**config.mk**
```make
export PLATFORM = asap7
export DESIGN_NAME = led_mode_controller_flat
export DESIGN_NICKNAME = d
export VERILOG_FILES = /design/src/rtl/led_mode_controller_if.sv /design/src/rtl/led_mode_controller.sv /design/src/flat_wrapper.sv
export SDC_FILE = /design/constraint.sdc
export NUM_CORES = 1
export LEC_CHECK = 0
export ABC_AREA = 1
export ABC_CLOCK_PERIOD_IN_PS = 630
export BUFFER_PORTS_ARGS = -buffer_cell BUFx2_ASAP7_75t_R
export CAP_MARGIN = 20
export CORE_MARGIN = 1
export CORE_UTILIZATION = 30
export CORNER = WC
export CTS_CLUSTER_DIAMETER = 20
export CTS_CLUSTER_SIZE = 20
export DETAILED_ROUTE_END_ITERATION = 10
export GPL_TIMING_DRIVEN = 0
export PLACE_DENSITY = 0.49
export SLEW_MARGIN = 15
export SYNTH_ARGS = -nofsm -noshare
export SYNTH_HDL_FRONTEND = slang
export SYNTH_SLANG_ARGS = --single-unit
```
**constraint.sdc**
```tcl
# times in ps, capacitances in fF
create_clock -name CLK_24MHz -period 630 [get_ports CLK_24MHz]
set_input_delay 189 -clock CLK_24MHz [delete_from_list [all_inputs] [get_ports CLK_24MHz]]
set_output_delay 189 -clock CLK_24MHz [all_outputs]
set_load 2 [all_outputs]
```
**src/rtl/led_mode_controller_if.sv**
```systemverilog
// Board-side signal bundle for the LED sequencer: tact buttons in, LED drive and status out.
// Latency: none, plain wires.
// Backpressure: none; every signal is a free-running level.
interface led_mode_controller_if;
    logic       Tact1;
    logic       Tact2;
    logic [7:0] USER_LED;
    logic [1:0] MODE;
    logic       PAUSED;

    modport master (output Tact1, Tact2, input  USER_LED, MODE, PAUSED);
    modport slave  (input  Tact1, Tact2, output USER_LED, MODE, PAUSED);
endinterface

```
**src/rtl/led_mode_controller.sv**
```systemverilog
// LED bank sequencer: button sync/debounce (LED_DEBOUNCE_EN), four display modes, prescaled stepping.
// Latency: button to MODE/PAUSED 4 + 2^W_DB clocks (4 without LED_DEBOUNCE_EN); USER_LED one clock later.
// Backpressure: none; buttons are sampled every clock and outputs update every clock.
module led_mode_controller #(
    parameter int W_CNT = 23,
    parameter int W_DB  = 18
) (
    input  logic                 CLK_24MHz,
    input  logic                 RST_n,
    led_mode_controller_if.slave io
);
    typedef enum logic [1:0] {
        CHASE_UP = 2'd0,
        CHASE_DN = 2'd1,
        BOUNCE   = 2'd2,
        BLINK    = 2'd3
    } mode_e;

    typedef enum logic {
        DIR_UP = 1'b0,
        DIR_DN = 1'b1
    } dir_e;

    if (W_DB < 1 || W_CNT < 1) begin : g_width_check
        $error("W_DB and W_CNT must be at least 1");
    end

    // Bit 0 carries Tact1, bit 1 carries Tact2 through the whole input path.
    logic [1:0] sync1;
    logic [1:0] sync2;
    logic [1:0] level;
    logic [1:0] level_d;
    logic [1:0] press;

    always_ff @(posedge CLK_24MHz or negedge RST_n) begin
        if (!RST_n) begin
            sync1 <= 2'b11;
            sync2 <= 2'b11;
        end else begin
            sync1 <= {io.Tact2, io.Tact1};
            sync2 <= sync1;
        end
    end

`ifdef LED_DEBOUNCE_EN
    logic [1:0][W_DB-1:0] db_cnt;

    // A new level is taken only after 2^W_DB consecutive samples disagree with the accepted one.
    always_ff @(posedge CLK_24MHz or negedge RST_n) begin
        if (!RST_n) begin
            level  <= 2'b11;
            db_cnt <= '0;
        end else begin
            for (int i = 0; i < 2; i++) begin
                if (sync2[i] == level[i]) begin
                    db_cnt[i] <= '0;
                end else if (&db_cnt[i]) begin
                    level[i]  <= sync2[i];
                    db_cnt[i] <= '0;
                end else begin
                    db_cnt[i] <= db_cnt[i] + 1'b1;
                end
            end
        end
    end
`else
    assign level = sync2;
`endif

    always_ff @(posedge CLK_24MHz or negedge RST_n) begin
        if (!RST_n) begin
            level_d <= 2'b11;
            press   <= 2'b00;
        end else begin
            level_d <= level;
            press   <= level_d & ~level;
        end
    end

    logic mode_adv;
    logic pause_tgl;
    assign mode_adv  = press[0];
    assign pause_tgl = press[1];

    mode_e            mode_q,   mode_n;
    dir_e             dir_q,    dir_n;
    logic             paused_q, paused_n;
    logic             phase_q,  phase_n;
    logic [2:0]       pos_q,    pos_n;
    logic [W_CNT-1:0] presc_q,  presc_n;
    logic [7:0]       led_q,    led_n;
    logic             tick;

    always_ff @(posedge CLK_24MHz or negedge RST_n) begin
        if (!RST_n) begin
            mode_q   <= CHASE_UP;
            dir_q    <= DIR_UP;
            paused_q <= 1'b0;
            phase_q  <= 1'b0;
            pos_q    <= '0;
            presc_q  <= '1;
            led_q    <= 8'hFF;
        end else begin
            mode_q   <= mode_n;
            dir_q    <= dir_n;
            paused_q <= paused_n;
            phase_q  <= phase_n;
            pos_q    <= pos_n;
            presc_q  <= presc_n;
            led_q    <= led_n;
        end
    end

    always_comb begin
        mode_n   = mode_q;
        dir_n    = dir_q;
        paused_n = paused_q;
        phase_n  = phase_q;
        pos_n    = pos_q;
        presc_n  = presc_q;
        led_n    = 8'hFF;
        tick     = !paused_q && (presc_q == '0);

        // Decrementing through zero lands on all-ones, which is the reload value.
        if (!paused_q) begin
            presc_n = presc_q - 1'b1;
        end

        if (mode_adv) begin
            mode_n  = mode_e'(mode_q + 2'd1);
            dir_n   = DIR_UP;
            phase_n = 1'b0;
            pos_n   = '0;
            presc_n = '1;
        end else if (tick) begin
            case (mode_q)
                CHASE_UP: pos_n = pos_q + 3'd1;
                CHASE_DN: pos_n = pos_q - 3'd1;
                BOUNCE: begin
                    if (dir_q == DIR_UP) begin
                        if (pos_q == 3'd7) begin
                            dir_n = DIR_DN;
                            pos_n = 3'd6;
                        end else begin
                            pos_n = pos_q + 3'd1;
                        end
                    end else begin
                        if (pos_q == 3'd0) begin
                            dir_n = DIR_UP;
                            pos_n = 3'd1;
                        end else begin
                            pos_n = pos_q - 3'd1;
                        end
                    end
                end
                default: phase_n = ~phase_q;
            endcase
        end

        if (pause_tgl) begin
            paused_n = ~paused_q;
        end

        // LEDs are active-low: a lit LED is a 0 bit.
        if (mode_q == BLINK) begin
            led_n = phase_q ? 8'h00 : 8'hFF;
        end else begin
            led_n = ~(8'h01 << pos_q);
        end
    end

    assign io.USER_LED = led_q;
    assign io.MODE     = mode_q;
    assign io.PAUSED   = paused_q;
endmodule

```
**src/flat_wrapper.sv**
```systemverilog
// flat-port wrapper written by rule: the top's interface ports become plain ports
module led_mode_controller_flat 
#(
    parameter int W_CNT = 23,
    parameter int W_DB  = 18
)
  (CLK_24MHz, RST_n, io_Tact1, io_Tact2, io_USER_LED, io_MODE, io_PAUSED);
  led_mode_controller_if io_i ();
  input  logic CLK_24MHz;
  input  logic RST_n;
  input wire logic [$bits(io_i.Tact1)-1:0] io_Tact1;
  input wire logic [$bits(io_i.Tact2)-1:0] io_Tact2;
  output wire logic [$bits(io_i.USER_LED)-1:0] io_USER_LED;
  output wire logic [$bits(io_i.MODE)-1:0] io_MODE;
  output wire logic [$bits(io_i.PAUSED)-1:0] io_PAUSED;
  assign io_i.Tact1 = io_Tact1;
  assign io_i.Tact2 = io_Tact2;
  assign io_USER_LED = io_i.USER_LED;
  assign io_MODE = io_i.MODE;
  assign io_PAUSED = io_i.PAUSED;
  led_mode_controller #(.W_CNT(W_CNT), .W_DB(W_DB)) u_core (.CLK_24MHz(CLK_24MHz), .RST_n(RST_n), .io(io_i));
endmodule
```
==> results of run 1 <==
-- final cells by class --
class / count / area (um^2) / share of cell area, %
repair buffers: 16 / 1.618 / 3.562
flip-flops and latches: 47 / 17.82 / 39.22
clock inverters: 1 / 0.07290 / 0.1605
tie cells: 47 / 2.056 / 4.525
multi-input cells: 172 / 17.70 / 38.96
clock buffers: 7 / 0.8894 / 1.958
well taps: 82 / 2.391 / 5.263
inverters: 36 / 1.750 / 3.851
plain buffers: 9 / 1.137 / 2.503
-- through the flow --
stage          hold WS, ps  worst slack, ps  util, %  cells
4_1_cts              67.80            162.4    36.36    417
3_3_place_gp         67.38            171.2    35.11    407
6_report             66.92            168.7    36.36    417
2_1_floorplan        67.23            234.7        -    311
3_5_place_dp         68.21            205.6    35.59    409
5_1_grt              68.81            155.2    36.36    417
-- registers in the layout, summed over array words and instances (netlist names) --
register and count:
u_core.presc_q 23, u_core.io.USER_LED 8, u_core.pos_q 3, u_core.io.MODE 2, u_core.level 2, u_core.level_d 2, u_core.press 2, u_core.sync1 2
u_core.dir_q 1, u_core.io.PAUSED 1, u_core.phase_q 1
-- critical path: stages (launching register included) --
cell and delay (ps):
DFFASRHQNx1 121, INVx1 31, BUFx2 38
-- placed cells by master, fill, tap and decap left out --
master       count
OAI21x1         10
DFFASRHQNx1     47
AO21x1          19
AND2x4           3
AND2x2          13
NOR3x1           3
OR3x1           15
NAND2x2          7
NOR2x2           2
BUFx8            1
INVx4            1
INVx2            2
AND3x1           9
AND4x1           1
BUFx4            5
AOI21x1         18
INVx8            1
XNOR2x2          1
BUFx12f          3
BUFx2           17
BUFx10           1
NAND2x1         35
INVx3            1
XOR2x2           2
BUFx16f          1
OA21x2           3
BUFx6f           1
NOR2x1          24
BUFx3            3
NOR3x2           1
NAND3x2          1
AO21x2           1
NAND3x1          3
INVx1           32
OR2x2            1
TIEHIx1         47
-- path summary, 6_finish.rpt --
path	startpoint	to	slack, ps	depth (start not counted)
hold reg to reg	u_core.sync1[1]$_DFF_PN1_	u_core.level[1]$_DFF_PN1_	67	1
max in group asynchronous	RST_n	u_core.presc_q[22]$_DFFE_PN1P_	385	3
setup / recovery	u_core.io.MODE[1]$_DFFE_PN0P_	io_MODE[1]	169	2
min in group asynchronous	RST_n	u_core.pos_q[2]$_DFFE_PN0P_	103	1
hold / removal	u_core.sync1[1]$_DFF_PN1_	u_core.level[1]$_DFF_PN1_	67	1
setup reg to reg	u_core.presc_q[0]$_DFFE_PN1P_	u_core.pos_q[1]$_DFFE_PN0P_	202	8
-- logic make-up (layout without fill, tap and decap cells) --
kind of cell,after synthesis,after routing,synth area share (%)
other cells,1,47,0.1138
compound gates,51,51,13.88
simple gates,118,118,30.91
buf+inv,45,69,7.509
flops,47,47,46.34
xor+xnor,3,3,1.251
-- power by group through the flow --
stage	logic [mW]	clock network, mW	registers, mW
2_1_floorplan	0.0725	0	0.0897
3_3_place_gp	0.0884	0	0.0905
3_5_place_dp	0.0895	0	0.0906
4_1_cts	0.0896	0.0452	0.0886
5_1_grt	0.0944	0.0472	0.0892
6_report	0.0884	0.0438	0.0885
-- per-layer routing --
metal  up-vias  track usage [%]  routed length (um)
M6           0                0                   0
M4          11            1.410                  25
M7           -                0                   0
M1         922                -                   -
M3          46            8.330                 282
M5           0            1.322                  13
M2        1286            11.25                 276
==> summary.md, run 1 <==
| Metric | Value |
|---|---|
| Status | `finished clean` |
| Total power | `0.2207 mW` |
| Tmin final | `461.3 ps` |
| CTS Buffer Depth | `2` |
| Critical path launch point type | `flip-flop` |
| Leak | `428.9 nW` |
| Core area | `124.9 um^2` |
| Mapped Cells | `265` |
| Largest net degree at the start of global routing | `20` |
| Placed instance area | `44.47 um^2` |
| Worst slew pin tran | `124.9 ps` |
| Setup_tns | `0 ps` |
| RD Place Congestion | `0.5233` |
| Slew Viols, Final | `0` |
| Die height | `13.32 um` |
| Worst vdd rail ir drop | `0.002699 V` |
| Total of max-cap violations | `0` |
| Required @ worst endpoint | `441 ps` |
| GRT Util Overall | `4.525%` |
| Internal Power | `0.1381 mW` |
| Cts repair resizes | `0` |
| Port-buffer cells | `14` |
| Grt ovf | `0` |
| Top cell type's share of synthesized area | `46.34%` |
| Worst-path fanout max | `4` |
| Design area | `45.43 um^2` |
| Sw Ratio | `37.22%` |
| Flop pwr share | `40.1%` |
| HPWL after DPL | `451.3 um` |
| Num CTS Buffers | `5` |
| Initial DRC count | `48` |
| Flops & latches, synth | `47` |
| Clk Tree Root Cell | `BUFx4` |
| PD cells | `4857 mW/mm^2` |
| Hold Buf Count CTS | `0` |
| Asr flop ratio synth | `100.0%` |
| Area Overhead vs Synth | `18.17%` |
| Post-CTS Setup Repair Bufs | `0` |
| Commonest cells post-synth | `DFFASRHQNx1, NAND2x1, INVx1` |
| Final period util | `73.22%` |
| Global-route wire length before repair | `1.029 mm` |
| Ant. Diodes | `0` |
| CP Class | `reg2out` |
| Io pins | `15` |
| CTS tree | `built` |
| Net switching power | `0.08213 mW` |
| Mean Syn Cell Area | `0.1451 um^2` |
| Final setup viols | `0` |
| Mapped Area | `38.45 um^2` |
| Initial Utilization | `30.77%` |
| Fraction of layout cells with a size suffix above 1 | `21.49%` |
| Die width | `13.32 um` |
| Full die area | `177.4 um^2` |
| Final nets | `338` |
| Cell row count | `41` |
| CTS H-Tree Depth | `2` |
| Vias per cell | `5.432` |
| Distinct cells, synth | `31` |
| Slew margin rel. | `60.98%` |
| # fillers | `646` |
| Power share of the clock group | `19.8%` |
| Post-route ant nets | `0` |
| Worst min path class | `reg2reg` |
| RSZ-0062 raised after global routing | `no` |
| Top post-synthesis cells by area | `DFFASRHQNx1, NAND2x1, AOI21x1, NOR2x1, AO21x1` |
| Worst Path Arrival | `272 ps` |
| Top-count cell post-synth | `DFFASRHQNx1` |
| Via count | `2265` |
| Combinational share of power | `40.1%` |
| Skew-Pair Late Insertion Delay | `84 ps` |
| FMAX | `2168 MHz` |
| Wirelength per Cell | `1.434 um` |
| First-pass DRT Iterations | `3` |
| Number of global-route vias before repair | `2135` |
| Ys flop type | `DFFASRHQNx1` |
| Final Skew | `6.239 ps` |
| Clock Pin Slew Worst Setup and Hold Paths | `41 ps` |
| Overall routed net length | `598 um` |
| DRC | `0` |
| Synthesis Warnings | `1` |
| Sequential area share after synthesis | `46.34%` |
| CP Capture Type | `output port` |
| Final Hold Vio Count | `0` |
| CTS Sinks | `47` |
| Dominant cell type by area after synthesis | `DFFASRHQNx1` |
Note: power is estimated with default switching activity, not from simulation.
==> run 2: changes to the inputs <==
Settings changed: ABC_CLOCK_PERIOD_IN_PS 630 to 435.
Clock period 630 ps to 435 ps, I/O delays scaled along.
==> summary.md, run 2 (same netlist as run 1, synthesis figures left out) <==
| Metric | Value |
|---|---|
| Status | `finished clean` |
| Worst-path cell chain | `NAND2x2 -> NOR2x1 -> AND2x2 -> NAND2x2 -> NOR2x2 -> AOI21x1 -> NAND2x1 -> NAND2x2` |
| WL M2 | `276 um (unchanged)` |
| Most frequent CP cell | `NAND2x2` |
| Worst-path fanout max | `5 (+1)` |
| Fraction of layout cells with a size suffix above 1 | `22.19% (+0.70 points)` |
| CTS H-Tree Depth | `2 (unchanged)` |
| FMAX | `2404 MHz` |
| Cell row count | `41 (unchanged)` |
| Final Util | `36.55% (+0.19 points)` |
| Final nets | `341 (+0.89%)` |
| Final period util | `95.64%` |
| Worst vdd rail ir drop | `0.003909 V (+45%)` |
| RSZ-0062 raised after global routing | `no` |
| Initial DRC count | `43 (-10%)` |
| Routed M3 length | `283 um (+0.35%)` |
| Post-route ant nets | `0 (unchanged)` |
| Overall routed net length | `599 um (+0.17%)` |
| Worst path depth | `8 (+6)` |
| M4 routed WL | `26 um (+4.0%)` |
| CP Class | `reg2reg` |
| Slew Viols, Final | `0 (unchanged)` |
| First-pass DRT Iterations | `3 (unchanged)` |
| Slew margin rel. | `60.99% (about the same)` |
| Vias per cell | `5.424 (-0.14%)` |
| Largest net degree at the start of global routing | `20 (unchanged)` |
| Wirelength per Cell | `1.426 um (-0.55%)` |
| Area Overhead vs Synth | `18.77%` |
| Num CTS Buffers | `5 (unchanged)` |
| Required @ worst endpoint | `493 ps (+52 ps)` |
| Hold Buf Count CTS | `0 (unchanged)` |
| Number of global-route vias before repair | `2135 (unchanged)` |
| PD cells | `7073 mW/mm^2 (+46%)` |
| CTS tree | `built` |
| Post-CTS Setup Repair Bufs | `0 (unchanged)` |
| RD Place Congestion | `0.5233 (unchanged)` |
| Skew-Pair Late Insertion Delay | `84 ps (about the same)` |
| HPWL after DPL | `451.3 um (unchanged)` |
| Final Skew | `6.245 ps (+0.006200 ps)` |
| Ant. Diodes | `0 (unchanged)` |
| GRT Util Overall | `4.525% (unchanged)` |
| CP bufs+invs | `0 (-2)` |
| Initial Utilization | `30.77% (unchanged)` |
| Die width | `13.32 um (unchanged)` |
| Critical path launch point type | `flip-flop` |
| Via count | `2278 (+0.57%)` |
| # fillers | `647 (+0.15%)` |
| Cts repair resizes | `0 (unchanged)` |
| CTS Sinks | `47 (unchanged)` |
| Worst Path Arrival | `474 ps (+202 ps)` |
| Worst min path class | `in2reg` |
| DRC | `0 (unchanged)` |
| Worst slew pin tran | `124.8 ps (-0.02660 ps)` |
| Die height | `13.32 um (unchanged)` |
| Grt ovf | `0 (unchanged)` |
| WHS Path Cells | `1 (unchanged)` |
| Final Hold Vio Count | `0 (unchanged)` |
| Worst path slowest cell | `DFFASRHQNx1` |
| Clk Tree Root Cell | `BUFx4` |
| Final setup viols | `0 (unchanged)` |
| Tmin final | `416.0 ps` |
| Full die area | `177.4 um^2 (unchanged)` |
| Max FFs per register | `23 (unchanged)` |
| Hold slack | `41.18 ps (-25.74 ps)` |
| CP Capture Type | `flip-flop` |
| Worst path max stage delay | `135 ps (+14 ps)` |
| Io pins | `15 (unchanged)` |
| Port-buffer cells | `14 (unchanged)` |
| Global-route wire length before repair | `1.029 mm (unchanged)` |
| Setup_tns | `0 ps (unchanged)` |
| Largest Register | `u_core.presc_q` |
| Commonest non-fill, non-tap cells in the layout | `DFFASRHQNx1, TIEHIx1, NAND2x1, INVx1, NOR2x1` |
| Core area | `124.9 um^2 (unchanged)` |
| Total of max-cap violations | `0 (unchanged)` |
| CTS Buffer Depth | `2 (unchanged)` |
| CP top delay family | `simple AND/OR/NAND/NOR gates` |
| Leak | `432.7 nW (+0.87%)` |
| Clock Pin Slew Worst Setup and Hold Paths | `41 ps (about the same)` |
| Worst r2r path cells | `8 (unchanged)` |
run 2: metal layers:
layer | track usage, % | part of all wire (%) | up-vias
M2 | 11.25 | 46 | 1293
M6 | 0 | 0 | 0
M3 | 8.330 | 47 | 46
M7 | 0 | 0 | -
M5 | 1.322 | 2.2 | 0
M4 | 1.410 | 4.3 | 11
M1 | - | - | 928
run 2: stage by stage:
| step | power [mW] | instances | instance area, um^2 | setup WS [ps] |
|---|---|---|---|---|
| floorplan | 0.2348 | 311 | 40.46 | 39.72 |
| global placement | 0.2589 | 407 | 43.87 | 9.335 |
| detailed placement | 0.2606 | 409 | 44.47 | 10.59 |
| CTS | 0.3235 | 417 | 45.43 | 6.805 |
| global route | 0.3378 | 420 | 45.66 | 3.263 |
| finish | 0.3230 | 420 | 45.66 | 18.97 |
run 2: cell type report:
class / instances / area, um^2 / share of cell area (%)
tap: 82 / 2.391 / 5.236
multi-input combinational: 172 / 17.70 / 38.76
sequential: 47 / 17.82 / 39.02
clock inverter: 1 / 0.07290 / 0.1596
timing repair buffer: 19 / 1.852 / 4.055
buffer: 9 / 1.137 / 2.490
tie: 47 / 2.056 / 4.502
inverter: 36 / 1.750 / 3.831
clock buffer: 7 / 0.8894 / 1.948
run 2: path summary, 6_finish.rpt:
kind	slack, ps	end	startpoint
min	41	u_core.sync1[1]$_DFF_PN1_	io_Tact2
min in group asynchronous	44	u_core.pos_q[2]$_DFFE_PN0P_	RST_n
max in group asynchronous	247	u_core.presc_q[22]$_DFFE_PN1P_	RST_n
max reg2reg	19	u_core.pos_q[1]$_DFFE_PN0P_	u_core.presc_q[8]$_DFFE_PN1P_
max	19	u_core.pos_q[1]$_DFFE_PN0P_	u_core.presc_q[8]$_DFFE_PN1P_
min reg2reg	67	u_core.level[1]$_DFF_PN1_	u_core.sync1[1]$_DFF_PN1_
run 2: where the power goes:
| part | total, mW | internal (mW) | switching [mW] |
|---|---|---|---|
| Clock | 0.0634 | 0.0306 | 0.0327 |
| Sequential | 0.125 | 0.115 | 0.0102 |
| Combinational | 0.134 | 0.0574 | 0.0768 |
| Total | 0.323 | 0.203 | 0.120 |
==> run 3: changes to the inputs <==
Settings changed: BUFFER_PORTS_ARGS -buffer_cell BUFx2_ASAP7_75t_R to -buffer_cell BUFx4_ASAP7_75t_R, CELL_PAD_IN_SITES_DETAIL_PLACEMENT from default to 1, CELL_PAD_IN_SITES_GLOBAL_PLACEMENT from default to 1, PLACE_DENSITY 0.49 to 0.56.
==> summary.md, run 3 (same netlist as run 1, synthesis figures left out) <==
| Metric | Value |
|---|---|
| Status | `finished clean` |
| Worst-path fanout max | `5 (unchanged)` |
| Number of global-route vias before repair | `2258 (+5.8%)` |
| CTS tree | `built` |
| Setup_tns | `0 ps (unchanged)` |
| Cts repair resizes | `0 (unchanged)` |
| Final setup viols | `0 (unchanged)` |
| Post-CTS Setup Repair Bufs | `0 (unchanged)` |
| GRT Util Overall | `4.802% (+0.28 points)` |
| CTS H-Tree Depth | `2 (unchanged)` |
| Final Skew | `6.442 ps (+0.1965 ps)` |
| Overall routed net length | `649 um (+8.3%)` |
| Design area | `45.62 um^2 (about the same)` |
| Required @ worst endpoint | `495 ps (+2 ps)` |
| PD cells | `7192 mW/mm^2 (+1.7%)` |
| Num CTS Buffers | `5 (unchanged)` |
| Largest Register | `u_core.presc_q` |
| Final period util | `95.12% (-0.51 points)` |
| Ant. Diodes | `0 (unchanged)` |
| Grt ovf | `0 (unchanged)` |
| Worst min path class | `in2reg` |
| Initial Utilization | `30.77% (unchanged)` |
| Die width | `13.32 um (unchanged)` |
| Placed instance area | `44.28 um^2 (-0.43%)` |
| Clock Pin Slew Worst Setup and Hold Paths | `43 ps (+2 ps)` |
| Hold slack | `50.85 ps (+9.668 ps)` |
| Global-route wire length before repair | `1.092 mm (+6.1%)` |
| Worst vdd rail ir drop | `0.002959 V (-24%)` |
| Largest net degree at the start of global routing | `48 (+140%)` |
| Core area | `124.9 um^2 (unchanged)` |
| Slew Viols, Final | `0 (unchanged)` |
| Area Overhead vs Synth | `18.66% (about the same)` |
| CTS Buffer Depth | `2 (unchanged)` |
| Worst Path Arrival | `474 ps (about the same)` |
| RSZ-0062 raised after global routing | `no` |
| RD Place Congestion | `0.5272 (+0.75%)` |
| Clk Tree Root Cell | `BUFx4` |
| Total power | `0.3281 mW (+1.6%)` |
| Via count | `2311 (+1.4%)` |
| Placement Setup Slack | `10.54 ps (-0.05230 ps)` |
| Initial DRC count | `43 (unchanged)` |
| Port-buffer cells | `14 (unchanged)` |
| DRC | `0 (unchanged)` |
| Full die area | `177.4 um^2 (unchanged)` |
| Vias per cell | `5.489 (+1.2%)` |
| Post-route ant nets | `0 (unchanged)` |
| Skew-Pair Late Insertion Delay | `85 ps (about the same)` |
| Final Hold Vio Count | `0 (unchanged)` |
| Worst slew pin tran | `222.7 ps (+97.83 ps)` |
| Die height | `13.32 um (unchanged)` |
| Commonest non-fill, non-tap cells in the layout | `DFFASRHQNx1, TIEHIx1, NAND2x1, INVx1, NOR2x1` |
| Leak | `433.3 nW (+0.15%)` |
| Tmin final | `413.8 ps (-2.239 ps)` |
| Final nets | `342 (+0.29%)` |
| Io pins | `15 (unchanged)` |
| Slew margin rel. | `30.42% (-31 points)` |
| Max FFs per register | `23 (unchanged)` |
| CP Class | `reg2reg` |
| Total of max-cap violations | `0 (unchanged)` |
| CP Capture Type | `flip-flop` |
| Wirelength per Cell | `1.542 um (+8.1%)` |
| Min setup slack post-route | `21.21 ps (+2.239 ps)` |
| FMAX | `2417 MHz (+0.54%)` |
| Fraction of layout cells with a size suffix above 1 | `22.42% (+0.23 points)` |
| HPWL after DPL | `463.9 um (+2.8%)` |
| Critical path launch point type | `flip-flop` |
| Hold Buf Count CTS | `0 (unchanged)` |
| Cell row count | `41 (unchanged)` |
| First-pass DRT Iterations | `3 (unchanged)` |
| CTS Sinks | `47 (unchanged)` |
run 3: cell types whose count changed in the layout (fill, tap and decap cells not counted):
| cell | before | now |
|---|---|---|
| BUFx12f | 3 | 2 |
| BUFx16f | 1 | 0 |
| BUFx2 | 19 | 9 |
| BUFx3 | 4 | 3 |
| BUFx4 | 5 | 19 |
| INVx5 | 0 | 1 |
| BUFx8 | 1 | 0 |
run 3: critical path, stage by stage (launching register included):
cell and delay, ps:
DFFASRHQNx1 127, NAND2x2 42, NOR2x1 24, AND2x2 39
NAND2x2 28, NOR2x2 33, AOI21x1 41, NAND2x1 33
NAND2x2 20
run 3: power breakdown:
part,internal [mW],switching (mW)
clock,0.0259,0.0347
combinational,0.0639,0.0782
sequential,0.115,0.0102
run 3: per-stage QoR:
stage	utilization [%]	instances
detailed placement	35.44	407
CTS	36.15	415
finish	36.52	421
global route	36.52	421
global placement	35.44	407
floorplan	-	311
run 3: path summary, 6_finish.rpt:
| path | start | endpoint | slack, ps | depth (start not counted) |
|---|---|---|---|---|
| min in group asynchronous | RST_n | u_core.io.MODE[1]$_DFFE_PN0P_ | 85 | 1 |
| min reg2reg | u_core.sync1[1]$_DFF_PN1_ | u_core.level[1]$_DFF_PN1_ | 67 | 1 |
| min | io_Tact2 | u_core.sync1[1]$_DFF_PN1_ | 51 | 1 |
| max | u_core.presc_q[8]$_DFFE_PN1P_ | u_core.pos_q[2]$_DFFE_PN0P_ | 21 | 8 |
| max in group asynchronous | RST_n | u_core.presc_q[0]$_DFFE_PN1P_ | 240 | 1 |
| max reg2reg | u_core.presc_q[8]$_DFFE_PN1P_ | u_core.pos_q[2]$_DFFE_PN0P_ | 21 | 8 |
run 3: cell type report:
cell class | count | area [um^2]
sequential | 47 | 17.82
fill | 730 | 79.32
tie | 47 | 2.056
clock inverter | 2 | 0.1750
multi-input combinational | 172 | 17.70
clock buffer | 6 | 0.7144
inverter | 36 | 1.750
buffer | 9 | 1.137
timing repair buffer | 20 | 1.881
tap | 82 | 2.391
run 3: per-layer routing:
metal  up-vias  GRT usage, %  wire (um)
M2        1311         11.61        299
M1         930             -          -
M7           -             0          0
M5           0         1.345         11
M6           0             0          0
M3          57         9.243        312
M4          13         1.365         25
